`src/rtl/path_issue_ctrl.sv`:
```
// path_issue_ctrl: shares one combinational smallPath generator among NREQ
// requesters. A round-robin arbiter grants one request, its fields drive
// smallPath for one LOAD cycle, the returned path is captured, and its hops
// are streamed one per handshake to the router injection port.
module path_issue_ctrl #(
  parameter int NREQ = 4,
  parameter int HOPS = 16,
  localparam int IDW = (NREQ > 1) ? $clog2(NREQ) : 1,
  localparam int IXW = $clog2(HOPS)
) (
  input  logic                 clk,
  input  logic                 rst,
  input  logic [NREQ-1:0]      req_valid,
  output logic [NREQ-1:0]      req_ready,
  input  logic [2*NREQ-1:0]    req_group,
  input  logic [3*NREQ-1:0]    req_len0,
  input  logic [2*NREQ-1:0]    req_len1,
  input  logic [2*NREQ-1:0]    req_len2,
  input  logic [8*NREQ-1:0]    req_data0,
  input  logic [6*NREQ-1:0]    req_data1,
  input  logic [4*NREQ-1:0]    req_data2,
  input  logic [5*NREQ-1:0]    req_nhops,
  output logic [1:0]           sp_group,
  output logic [2:0]           sp_len_0,
  output logic [1:0]           sp_len_1,
  output logic [1:0]           sp_len_2,
  output logic [7:0]           sp_data_0,
  output logic [5:0]           sp_data_1,
  output logic [3:0]           sp_data_2,
  input  logic [2*HOPS-1:0]    sp_path,
  output logic                 hop_valid,
  input  logic                 hop_ready,
  output logic [1:0]           hop_dim,
  output logic                 hop_last,
  output logic [IDW-1:0]       hop_src,
  output logic                 busy,
  output logic                 err
);

  typedef enum logic [1:0] {
    ST_IDLE  = 2'd0,
    ST_LOAD  = 2'd1,
    ST_ISSUE = 2'd2
  } state_e;

  state_e              state_q, state_d;
  logic [IDW-1:0]      rr_q, rr_d;
  logic [IXW-1:0]      idx_q, idx_d;
  logic [2*HOPS-1:0]   path_q, path_d;
  logic [4:0]          nhops_q, nhops_d;
  logic [IDW-1:0]      src_q, src_d;
  logic [1:0]          group_q, group_d;
  logic [2:0]          len0_q, len0_d;
  logic [1:0]          len1_q, len1_d;
  logic [1:0]          len2_q, len2_d;
  logic [7:0]          data0_q, data0_d;
  logic [5:0]          data1_q, data1_d;
  logic [3:0]          data2_q, data2_d;
  logic                hop_valid_q, hop_valid_d;
  logic                busy_q, busy_d;
  logic                err_q, err_d;

  logic                grant_found_s;
  logic [IDW-1:0]      grant_idx_s;
  logic [IDW:0]        cand_s;
  logic                hit_s;
  logic [1:0]          sel_group_s;
  logic [4:0]          sel_nhops_s;
  logic                sel_legal_s;
  logic                hop_last_s;

  // Round-robin search: first valid requester at or after the pointer, wrapping.
  always_comb begin
    grant_found_s = 1'b0;
    grant_idx_s   = '0;
    cand_s        = '0;
    hit_s         = 1'b0;
    for (int i = 0; i < NREQ; i++) begin
      cand_s = {1'b0, rr_q} + (IDW+1)'(i);
      if (cand_s >= (IDW+1)'(NREQ)) begin
        cand_s = cand_s - (IDW+1)'(NREQ);
      end else begin
        cand_s = cand_s;
      end
      hit_s         = !grant_found_s && req_valid[cand_s[IDW-1:0]];
      grant_idx_s   = hit_s ? cand_s[IDW-1:0] : grant_idx_s;
      grant_found_s = grant_found_s | hit_s;
    end
  end

  // Field extraction and legality check for the granted requester.
  always_comb begin
    sel_group_s = req_group[int'(grant_idx_s)*2 +: 2];
    sel_nhops_s = req_nhops[int'(grant_idx_s)*5 +: 5];
    sel_legal_s = (sel_group_s != 2'd0) && (sel_nhops_s != 5'd0) &&
                  (sel_nhops_s <= 5'(HOPS));
  end

  // Grant is combinational so a requester sees ready in the same IDLE cycle.
  always_comb begin
    if ((state_q == ST_IDLE) && grant_found_s) begin
      req_ready = NREQ'(1) << grant_idx_s;
    end else begin
      req_ready = '0;
    end
  end

  // Final-hop detect against the latched hop count.
  always_comb begin
    hop_last_s = ({1'b0, idx_q} == (nhops_q - 5'd1));
  end

  // Next-state logic for the issue FSM and all datapath registers.
  always_comb begin
    state_d   = state_q;
    rr_d      = rr_q;
    idx_d     = idx_q;
    path_d    = path_q;
    nhops_d   = nhops_q;
    src_d     = src_q;
    group_d   = group_q;
    len0_d    = len0_q;
    len1_d    = len1_q;
    len2_d    = len2_q;
    data0_d   = data0_q;
    data1_d   = data1_q;
    data2_d   = data2_q;
    err_d     = 1'b0;
    case (state_q)
      ST_IDLE: begin
        if (grant_found_s) begin
          rr_d = (grant_idx_s == IDW'(NREQ-1)) ? '0 : grant_idx_s + IDW'(1);
          if (sel_legal_s) begin
            state_d = ST_LOAD;
            src_d   = grant_idx_s;
            nhops_d = sel_nhops_s;
            group_d = sel_group_s;
            len0_d  = req_len0[int'(grant_idx_s)*3 +: 3];
            len1_d  = req_len1[int'(grant_idx_s)*2 +: 2];
            len2_d  = req_len2[int'(grant_idx_s)*2 +: 2];
            data0_d = req_data0[int'(grant_idx_s)*8 +: 8];
            data1_d = req_data1[int'(grant_idx_s)*6 +: 6];
            data2_d = req_data2[int'(grant_idx_s)*4 +: 4];
          end else begin
            // Illegal requests are consumed but only flagged; no path is issued.
            err_d = 1'b1;
          end
        end else begin
          state_d = ST_IDLE;
        end
      end
      ST_LOAD: begin
        path_d  = sp_path;
        idx_d   = '0;
        state_d = ST_ISSUE;
      end
      ST_ISSUE: begin
        if (hop_ready) begin
          if (hop_last_s) begin
            state_d = ST_IDLE;
            idx_d   = '0;
          end else begin
            idx_d = idx_q + IXW'(1);
          end
        end else begin
          idx_d = idx_q;
        end
      end
      default: begin
        state_d = ST_IDLE;
        idx_d   = '0;
      end
    endcase
    hop_valid_d = (state_d == ST_ISSUE);
    busy_d      = (state_d != ST_IDLE);
  end

  // State and datapath registers; async reset clears everything at once.
  always_ff @(posedge clk or posedge rst) begin
    if (rst) begin
      state_q     <= ST_IDLE;
      rr_q        <= '0;
      idx_q       <= '0;
      path_q      <= '0;
      nhops_q     <= 5'd0;
      src_q       <= '0;
      group_q     <= 2'd0;
      len0_q      <= 3'd0;
      len1_q      <= 2'd0;
      len2_q      <= 2'd0;
      data0_q     <= 8'd0;
      data1_q     <= 6'd0;
      data2_q     <= 4'd0;
      hop_valid_q <= 1'b0;
      busy_q      <= 1'b0;
      err_q       <= 1'b0;
    end else begin
      state_q     <= state_d;
      rr_q        <= rr_d;
      idx_q       <= idx_d;
      path_q      <= path_d;
      nhops_q     <= nhops_d;
      src_q       <= src_d;
      group_q     <= group_d;
      len0_q      <= len0_d;
      len1_q      <= len1_d;
      len2_q      <= len2_d;
      data0_q     <= data0_d;
      data1_q     <= data1_d;
      data2_q     <= data2_d;
      hop_valid_q <= hop_valid_d;
      busy_q      <= busy_d;
      err_q       <= err_d;
    end
  end

  assign sp_group  = group_q;
  assign sp_len_0  = len0_q;
  assign sp_len_1  = len1_q;
  assign sp_len_2  = len2_q;
  assign sp_data_0 = data0_q;
  assign sp_data_1 = data1_q;
  assign sp_data_2 = data2_q;
  assign hop_valid = hop_valid_q;
  assign hop_dim   = hop_valid_q ? path_q[{idx_q, 1'b0} +: 2] : 2'd0;
  assign hop_last  = hop_valid_q & hop_last_s;
  assign hop_src   = src_q;
  assign busy      = busy_q;
  assign err       = err_q;

endmodule
```
`config.mk`:
```
export PLATFORM = ihp-sg13g2
export DESIGN_NAME = path_issue_ctrl
export DESIGN_NICKNAME = d
export VERILOG_FILES = /design/src/rtl/path_issue_ctrl.sv
export SDC_FILE = /design/constraint.sdc
export NUM_CORES = 1
export LEC_CHECK = 0
export ABC_AREA = 1
export BUFFER_PORTS_ARGS = -buffer_cell sg13g2_buf_1
export CORE_MARGIN = 24
export CORE_UTILIZATION = 40
export CTS_BUF_LIST = sg13g2_buf_8 sg13g2_buf_16
export CTS_CLUSTER_SIZE = 4
export DETAILED_ROUTE_END_ITERATION = 8
export PLACE_DENSITY_LB_ADDON = 0.2
export SLEW_MARGIN = 20
export SYNTH_ARGS = -nofsm -noshare
export SYNTH_HDL_FRONTEND = slang
export SYNTH_SLANG_ARGS = --single-unit
```
`constraint.sdc`:
```
create_clock -name clk -period 5.5 [get_ports clk]
set_clock_uncertainty 0.05 [all_clocks]
set_input_delay 1.65 -clock clk [delete_from_list [all_inputs] [get_ports clk]]
set_output_delay 1.65 -clock clk [all_outputs]
set_load 0.05 [all_outputs]
```
After elaboration in Yosys (flattened, before gate mapping)
Index checks and enable logic that the tools add are counted.
{ "totals": {"register_bits": 77, "inputBits": 167, "output_inout_bits": 39, "word_cells": 105} }
{ "classes": {"n_addsub": 10, "multipliers": 3, "magnitude_cmp": 9, "eq_ne": 6, "shifts": 10, "muxes": 30, "n_bitwise": 5, "n_reduce_logical": 16} }
{ "op_table": {"columns": ["operator", "count"], "rows": [
  ["32-bit by 6-bit variable part select with 2-bit output", 1],
  ["32-bit by 6-bit variable part select with 8-bit output", 1],
  ["2-bit 2-to-1 mux", 14],
  ["24-bit by 6-bit variable part select with 6-bit output", 1],
  ["8-bit by 4-bit variable part select with 2-bit output", 3],
  ["20-bit by 6-bit variable part select with 5-bit output", 1],
  ["16-bit by 5-bit variable part select with 4-bit output", 1],
  ["2-bit by 3-bit less-than comparator with 1-bit output, second input constant", 4],
  ["4-bit 2-to-1 mux", 3],
  ["12-bit by 5-bit variable part select with 3-bit output", 1],
  ["3-bit greater-or-equal comparator, second input constant", 3],
  ["1-bit binary-select mux with 2-bit select", 4],
  ["2-bit by 2-bit multiplier with 4-bit output, second input constant", 2],
  ["4-bit one-hot mux with 2 select lines", 1],
  ["2-bit by 1-bit subtractor with 2-bit output, second input constant", 4],
  ["1-bit 2-to-1 mux", 7],
  ["2-bit by 2-bit adder with 3-bit output, second input constant", 2],
  ["2-bit equality test, second input constant", 3],
  ["1-bit logical AND", 6],
  ["2-bit one-hot mux with 3 select lines", 1],
  ["4-bit by 5-bit equality test with 1-bit output", 1],
  ["5-bit <= comparator, second input constant", 1],
  ["2-bit by 3-bit multiplier with 5-bit output, second input constant", 1],
  ["5-bit nonzero test", 1],
  ["16 further kinds", 22]
]} }

Longest topological paths before layout
Gate-level depths: netlist of run 1.
{ "logic_depth": {"ltp_word": 22, "ltp_mapped": 24, "depth_no_buf": 20} }

Least setup slack after synthesis of run 1
No wires, ideal clock.
{ "synth_timing": {"path_kind": "input -> output", "from": "input port req_valid[1]", "to": "output port req_ready[1]", "arrival_time_ns": 2.824, "required_time_ns": 3.800, "slack_ns": 0.976, "cell_stages": 11, "n_path_buf": 2, "path_cell_list": "inv_1 nand2_1 nand2_2 nor2_2 inv_1 a21oi_2 nand3_1 nor2_2 buf_4 buf_1 and2_1"} }
{ "synth_via": {"elab_chain_len": 13, "word_cells_on_any_way": 24, "classes_between": "shift: 1; mux: 13; bitwise: 3; reduce/logical: 7"} }
{ "synth_lines": {"columns": ["element", "line_no", "rtl"], "rows": [
  ["start: declaration", "13", "input logic [NREQ-1:0] req_valid,"],
  ["1-bit binary-select mux with 2-bit select", "85", "hit_s = !grant_found_s && req_valid[cand_s[IDW-1:0]];"],
  ["1-bit 2-to-1 mux (implied by the code)", "85", null],
  ["1-bit logical NOT", "85", null],
  ["1-bit logical AND", "85", null],
  ["1-bit OR", "87", "grant_found_s = grant_found_s | hit_s;"],
  ["1-bit logical NOT", "85", null],
  ["1-bit logical AND", "85", null],
  ["1-bit OR", "87", null],
  ["1-bit logical NOT", "85", null],
  ["1-bit logical AND", "85", null],
  ["2-bit 2-to-1 mux or 1-bit OR (tied branches)", "86, 87", null],
  ["1-bit by 2-bit left shift with 4-bit output or 1-bit logical AND (tied branches)", "102, 101", null],
  ["4-bit 2-to-1 mux (*)", "101", "if ((state_q == ST_IDLE) && grant_found_s) begin"],
  ["end: declaration", "14", "output logic [NREQ-1:0] req_ready,"]
]} }
Mark *: on every way between the ends. The rest lies on a longest branch, timed or not. The select of a mux whose other input is x is not followed.

Final worst setup path of run 1
Same ends and word-level chain as after synthesis.

==> summary.md, run 1 <==
| Metric | Value |
|---|---|
| Area contributors post-synth | dfrbpq_1 43%, nand2_1 11%, a22oi_1 7.0% |
| Crit-path cells | buf_1 > inv_1 > nor2_1 > nor2_1 > nor2_1 > nor2_2 > nand3_1 > nand3_1 > buf_1 > nor2_2 > and2_1 > buf_1 |
| WP depth | 12 |
| Violated checks | fanout limit |
| TritonCTS clock tree | done |
| Hpwl dp | 19,850 µm |
| Clk root buf | buf_8 |
| Diodes inserted | 0 |
| Drt wl/cell | 27.65 µm |
| Period utilisation layout | 84.92% |
| DRC viols | 0 |
| CP endpoint | req_ready[1] |
| Critical path class | input pin to output pin |
| Worst slew pin tran | 421.0 ps |
| Clock buffer depth | 2 |
| Initial Util | 41.27% |
| Share of cells above drive strength 1 | 9.167% |
| Total die area | 38,330 µm² |
| First-pass GRT wire length | 35,630 µm |
| Clock power share | 18.5% |
| Hold buffer count at CTS | 0 |
| Via density | 5.830 |
| Pin count of the biggest net entering global routing | 17 |
| Placed Cells incl. Taps | 819 |
| P per Cell Area | 305.8 nW/µm² |
| Initial DRC Count | 232 |
| Global route total overflow | 0 |
| Share of the synthesized area in the top cell type | 42.63% |
| Status | finished, violations left |
| Flop pwr share | 33.5% |
| Worst-path fanout max | 7 |
| RR Startpoint | rr_q[0] |
| Mean Syn Cell Area | 14.71 µm² |
| GRT Overall Usage | 8.063% |
| Int Pwr | 0.001969 W |
| Max-fanout violation count | 1 |
| Tap Cells | 0 |
| CP max stage cell | buf_1 |
| Commonest non-fill, non-tap cell in the layout | buf_1 |
| CTS Sinks | 76 |
| Post-cts sizing count | 0 |
| RD Place Congestion | 0.6205 |
| Vias in the first global route | 5,293 |
| Final Non-Filler Cells | 840 |
| Slew HR | 83.21% |
| Site row count | 38 |
| Setup crit end kind | output pin |
| #FFs+latches synth | 76 |
| Layout area overhead | 24.63% |
| Clock buffer count from CTS | 17 |
| Most frequent cells in the layout | 265 x buf_1, 133 x nand2_1, 76 x dfrbpq_1 |
| Routed via count | 4,897 |
| RR Endpoint | sp_data_1[5] |
| I/O Buffers | 205 |
| Ys Warns | 1 |
| Sw Ratio | 40.84% |
| Critical path data required time | 3800 ps |
| Pre-CTS setup slack | 838.7 ps |
| Final setup fails | 0 |
| Initial antenna violation count | 0 |
| Critical Path Source | req_valid[1] |
| # nets final | 1,005 |
| Later-pin clock latency in the skew report | 290 ps |
| H-tree levels | 4 |
| Net Sw Power | 0.001360 W |
| Setup_tns | 0 ps |
| Area leader, netlist | dfrbpq_1 |
| Slowest cell delay on critical path | 220 ps |
| CP Data Arrival Time | 2970 ps |
| CP startpoint kind | input pin |
| Synth unique cells | 29 |
| Worst Setup Slack, final | 829.5 ps |
| Buf+Inv Stages, Crit Path | 4 |
| Final Max Tran Viols | 0 |
| RSZ-0062 raised after global routing | no |
| Setup Fix Bufs, Post-CTS | 0 |
| Share of the yosys chip area belonging to registers | 42.63% |
| Minimum clock period | 4670 ps |
| Leak pwr | 695.6 nW |
| FF-to-FF setup slack | 2260 ps |
| Worst-case reg-to-reg path depth | 21 |
| Post-Syn Instances | 594 |
| MaxCap Viol Count | 0 |
| Synth Net Count | 761 |
| Die Wd | 195.8 µm |
| Primary FF master, synth | dfrbpq_1 |
| Peak supply drop | 6651 µV |
| Final Hold Viols | 0 |
| CP delay by family, top | simple AND/OR/NAND/NOR gates |
| Clock transition at path regs | 30 ps |
| IO Pins | 206 |
| Detailed Routing Iterations Pass 1 | 4 |
| Antenna Nets Post-Route | 0 |
| Routed WL | 23,220 µm |
| F_max | 214.1 MHz |
| Core ar. | 21,170 µm² |
| Comb pwr share | 48.0% |
| Synthesized cell area | 8736 µm² |
| Hold crit path type | register to register |
| Die Y | 195.8 µm |
[how the worst min path moves through the flow]
stage                 start           end  slack [ps]  depth (start not counted)
2_1_floorplan    nhops_q[4]    nhops_q[4]         230                          2
3_3_place_gp   sp_data_0[6]  sp_data_0[6]         230                          2
3_5_place_dp    sp_group[1]   sp_group[1]         230                          2
4_1_cts         sp_group[1]   sp_group[1]         240                          2
5_1_grt         sp_group[1]   sp_group[1]         240                          2
6_report        sp_len_1[0]   sp_len_1[0]         230                          2
[flip-flops by register name (all words and copies together) (netlist names)]
name,count
sp_data_1,6
hop_src,2
hop_valid,1
sp_group,2
sp_len_0,3
err,1
idx_q,4
busy,1
state_q,1
path_q,32
sp_data_0,8
sp_len_1,2
rr_q,2
sp_data_2,4
sp_len_2,2
nhops_q,5
[power groups by stage]
stage | Combinational [W] | Sequential [W] | Clock (W)
floorplan | 0.00122 | 0.00122 | 0
global placement | 0.00155 | 0.00112 | 0
detailed placement | 0.00158 | 0.00112 | 0
CTS | 0.00159 | 0.00112 | 0.000627
global route | 0.00178 | 0.00113 | 0.000647
finish | 0.00160 | 0.00111 | 0.000617
[worst register-to-register path, stage delays in order (launching register included)]
cell and delay (ps):
dfrbpq_1 260, buf_1 200, nand2_1 100, inv_1 40, nor2_1 40, nor2_1 80
nor2_2 70, nand3_1 60, nand3_1 200, buf_1 200, nor2_2 140, buf_1 220
buf_1 220, nand2_1 90, nand2_1 50, nor2_1 50, nand3_1 130, nand3_1 400
buf_1 210, buf_1 210, nand2_1 80, nand2_1 50
[layer usage]
| layer | track usage, % | routed length, µm | vias to the layer above |
|---|---|---|---|
| Metal3 | 14.59 | 11750 | 93 |
| Metal2 | 17.96 | 11120 | 2231 |
| Metal4 | 0 | 313 | 2 |
| Metal5 | 0 | 47 | - |
| Metal1 | - | - | 2571 |
[cell usage after synthesis, types with 2 or more instances]
cell and count:
nor2b_2 4, buf_8 6, a21oi_1 15, nor3_1 8, nor2_1 30, nand4_1 35, and2_1 2, buf_16 3
nand2_2 41, inv_1 38, nand2_1 133, nand3_1 34, o21ai_1 16, nor2_2 10, buf_4 4, dfrbpq_1 76
nor2b_1 4, nand2b_1 13, buf_2 6, xnor2_1 4, mux2_1 28, inv_2 2, a22oi_1 56, buf_1 21
[final cells by class]
class,instances,area (µm²)
Timing Repair Buffer,265,1923
Inverter,41,232.2
Clock buffer,17,749.3
Fill cell,1269,10280
Sequential cell,76,3723
Clock inverter,4,21.77
Multi-Input combinational cell,437,4238
[kinds of logic after synthesis]
group | share of synthesized area (%)
AO/OA/AOI/OAI | 10.34
AND/OR/NAND/NOR | 31.51
flip-flops | 42.63
XOR/XNOR | 0.8309
multiplexers | 5.817
buffers and inverters | 8.870
[per-stage QoR]
| step | hold WS [ps] | total power [W] | instance area, µm² | util [%] |
|---|---|---|---|---|
| after floorplan | 225.9 | 0.002433 | 8736 | - |
| after global placement | 225.5 | 0.002672 | 10120 | 47.80 |
| after detailed placement | 228.8 | 0.002707 | 10120 | 47.80 |
| after CTS | 236.4 | 0.003335 | 10890 | 51.44 |
| after global routing | 243.9 | 0.003562 | 10890 | 51.44 |
| final | 232.9 | 0.003330 | 10890 | 51.44 |
(Power assumes the default switching activity.)
==> run 2: changes to the inputs <==
- ABC_AREA: 1 -> 0
- clock period: 5.5 -> 4.2 ns (I/O delays scaled with it)
==> run 2 against run 1 <==
  * The flow still finishes with violations (fanout limit)
  * Sequential share of layout area rose by 2.8 points
  * Clock power rose by 31%
  * Via count fell by 33%
  * Critical path type unchanged
  * Critical endpoint is now req_ready[0]
  * Highest routed layer is now Metal4
==> summary.md, run 2 <==
| Metric | Value |
|---|---|
| Clock buffer depth | 2 |
| Largest register FFs | 32 |
| Die Y | 188.7 µm |
| I/O Buffers | 205 |
| Final Hold Viols | 0 |
| CP Data Arrival Time | 2280 ps |
| Top cells by count, synth | 76 x dfrbpq_1, 67 x mux2_1, 43 x mux4_1 |
| # nets final | 715 |
| Leak pwr | 625.9 nW |
| DRC viols | 0 |
| MaxCap Viol Count | 0 |
| Commonest non-fill, non-tap cell in the layout | buf_1 |
| Via density | 5.995 |
| Most frequent cell after synthesis | dfrbpq_1 |
| Area leader, netlist | dfrbpq_1 |
| Initial DRC Count | 131 |
| Worst-path fanout max | 6 |
| Antenna Nets Post-Route | 0 |
| Mean Syn Cell Area | 25.15 µm² |
| Minimum clock period | 3588 ps |
| Hold_sp | sp_data_0[7] |
| TritonCTS clock tree | done |
| Comb pwr share | 35.9% |
| Hold crit path type | register to register |
| #FFs+latches synth | 76 |
| Layout area overhead | 26.88% |
| CTS Sinks | 76 |
| Critical path class | input pin to output pin |
| Setup crit end kind | output pin |
| Slowest cell delay on critical path | 260 ps |
| Critical path data required time | 2890 ps |
| Setup_tns | 0 ps |
| Core ar. | 19,140 µm² |
| Tap Cells | 0 |
| GRT Overall Usage | 7.372% |
| WHS | 263.4 ps |
| Worst Hold Path Cells | 1 |
| Die Wd | 188.7 µm |
| Diodes inserted | 0 |
| Int Pwr | 0.002724 W |
| Initial Util | 41.40% |
| Share of the synthesized area in the top cell type | 46.99% |
| Sw Ratio | 27.42% |
| Area contributors post-synth | dfrbpq_1 47%, mux4_1 21%, mux2_1 15% |
| Clock transition at path regs | 30 ps |
| Synth Net Count | 482 |
| Pin count of the biggest net entering global routing | 17 |
| Global route total overflow | 0 |
| P per Cell Area | 373.3 nW/µm² |
| Most frequent cells in the layout | 240 x buf_1, 76 x dfrbpq_1, 67 x mux2_1 |
| Synth unique cells | 32 |
| RSZ-0062 raised after global routing | no |
| FF-to-FF setup slack | 1880 ps |
| Site row count | 36 |
| Share of the yosys chip area belonging to registers | 46.99% |
| Post-Syn Instances | 315 |
| Buf+Inv Stages, Crit Path | 3 |
| Final setup fails | 0 |
| Vias in the first global route | 3,734 |
| Hpwl dp | 17,130 µm |
| Ys Warns | 1 |
| Period utilisation layout | 85.42% |
| H-tree levels | 4 |
| RR Startpoint | rr_q[1] |
| Worst slew pin tran | 400.3 ps |
| Drt wl/cell | 35.77 µm |
| Net Sw Power | 0.001029 W |
| Later-pin clock latency in the skew report | 290 ps |
| Hold-critical path endpoint | sp_data_0[7] |
| Status | finished, violations left |
| Routed via count | 3,297 |
| F_max | 278.7 MHz |
| CP startpoint kind | input pin |
| Total die area | 35,620 µm² |
| Final Max Tran Viols | 0 |
| Setup Fix Bufs, Post-CTS | 0 |
| Flop pwr share | 42.6% |
| Primary FF master, synth | dfrbpq_1 |
| Hold buffer count at CTS | 0 |
| Share of cells above drive strength 1 | 4.000% |
| CP delay by family, top | simple AND/OR/NAND/NOR gates |
| Cell mode on critical path | buf_1 |
| RD Place Congestion | 0.5968 |
| Clk root buf | buf_8 |
| Peak supply drop | 2570 µV |
| Synthesized cell area | 7923 µm² |
| Fin area | 10,050 µm² |
| Detailed Routing Iterations Pass 1 | 4 |
| Routed WL | 19,680 µm |
| Dpl cell area | 9282 µm² |
| CP max stage cell | buf_1 |
| Max-fanout violation count | 1 |
| Top reg by flops | path_q |
| First-pass GRT wire length | 28,630 µm |
| Violated checks | fanout limit |
| Post-cts sizing count | 0 |
| IO Pins | 206 |
| Clock power share | 21.5% |
| Core Util, Final | 52.53% |
| Slew HR | 84.04% |
| Clock buffer count from CTS | 17 |
| Worst-case reg-to-reg path depth | 9 |
| Crit-path cells | buf_1 > or2_1 > nor3_1 > or3_1 > buf_1 > nor3_1 > buf_1 |
| RR Endpoint | sp_data_1[3] |
| Initial antenna violation count | 0 |
## run 2: how the worst max path moves through the flow
stage	startpoint	endpoint	cells past startpoint	slack [ps]
floorplan	req_valid[2]	req_ready[2]	6	480
global placement	req_valid[1]	req_ready[0]	7	690
detailed placement	req_valid[1]	req_ready[0]	7	650
CTS	req_valid[1]	req_ready[0]	7	630
global route	req_valid[1]	req_ready[0]	7	530
finish	req_valid[1]	req_ready[0]	7	610
## run 2: final cells by class
type | count | area (µm²)
Multi-Input combinational cell | 197 | 3730
Timing Repair Buffer | 240 | 1742
Fill cell | 1076 | 9085
Sequential cell | 76 | 3723
Inverter | 16 | 87.09
Clock buffer | 17 | 749.3
Clock inverter | 4 | 21.77
## run 2: through the flow
stage	instances	power, W	worst slack (ps)
2_1_floorplan	315	0.002718	475.6
3_3_place_gp	529	0.002953	691.7
3_5_place_dp	529	0.002969	645.8
4_1_cts	550	0.003790	627.2
5_1_grt	550	0.003919	526.8
6_report	550	0.003753	612.5
## run 2: logic make-up after synthesis
logic type | share of synthesized area, %
muxes | 36.27
DFF | 46.99
and+or+nand+nor | 6.732
buffers and inverters | 5.931
AOI/OAI and AO/OA | 3.159
xor gates and xnor gates | 0.9160
## run 2: layer usage
metal   share of wire, %  wire length [µm]  vias up  global-route usage, %
Metal5                 0                 0        -                      0
Metal4               1.8               358        0                0.07422
Metal3                42              8321       35                  11.43
Metal2                56             11000     1504                  18.79
Metal1                 -                 -     1758                      -
## run 2: power groups by stage
stage,clock network (W),registers (W),logic (W)
after CTS,0.000822,0.00161,0.00136
final,0.000807,0.00160,0.00135
after detailed placement,0,0.00161,0.00136
after floorplan,0,0.00176,0.000954
after global routing,0.000852,0.00163,0.00143
after global placement,0,0.00161,0.00134
## run 2: worst register-to-register path, delay by kind of cell (launching register included)
kind,cells,stage delay [ps]
flops,1,240
compound gates,1,180
simple gates,3,480
mux,3,760
buf+inv,2,490
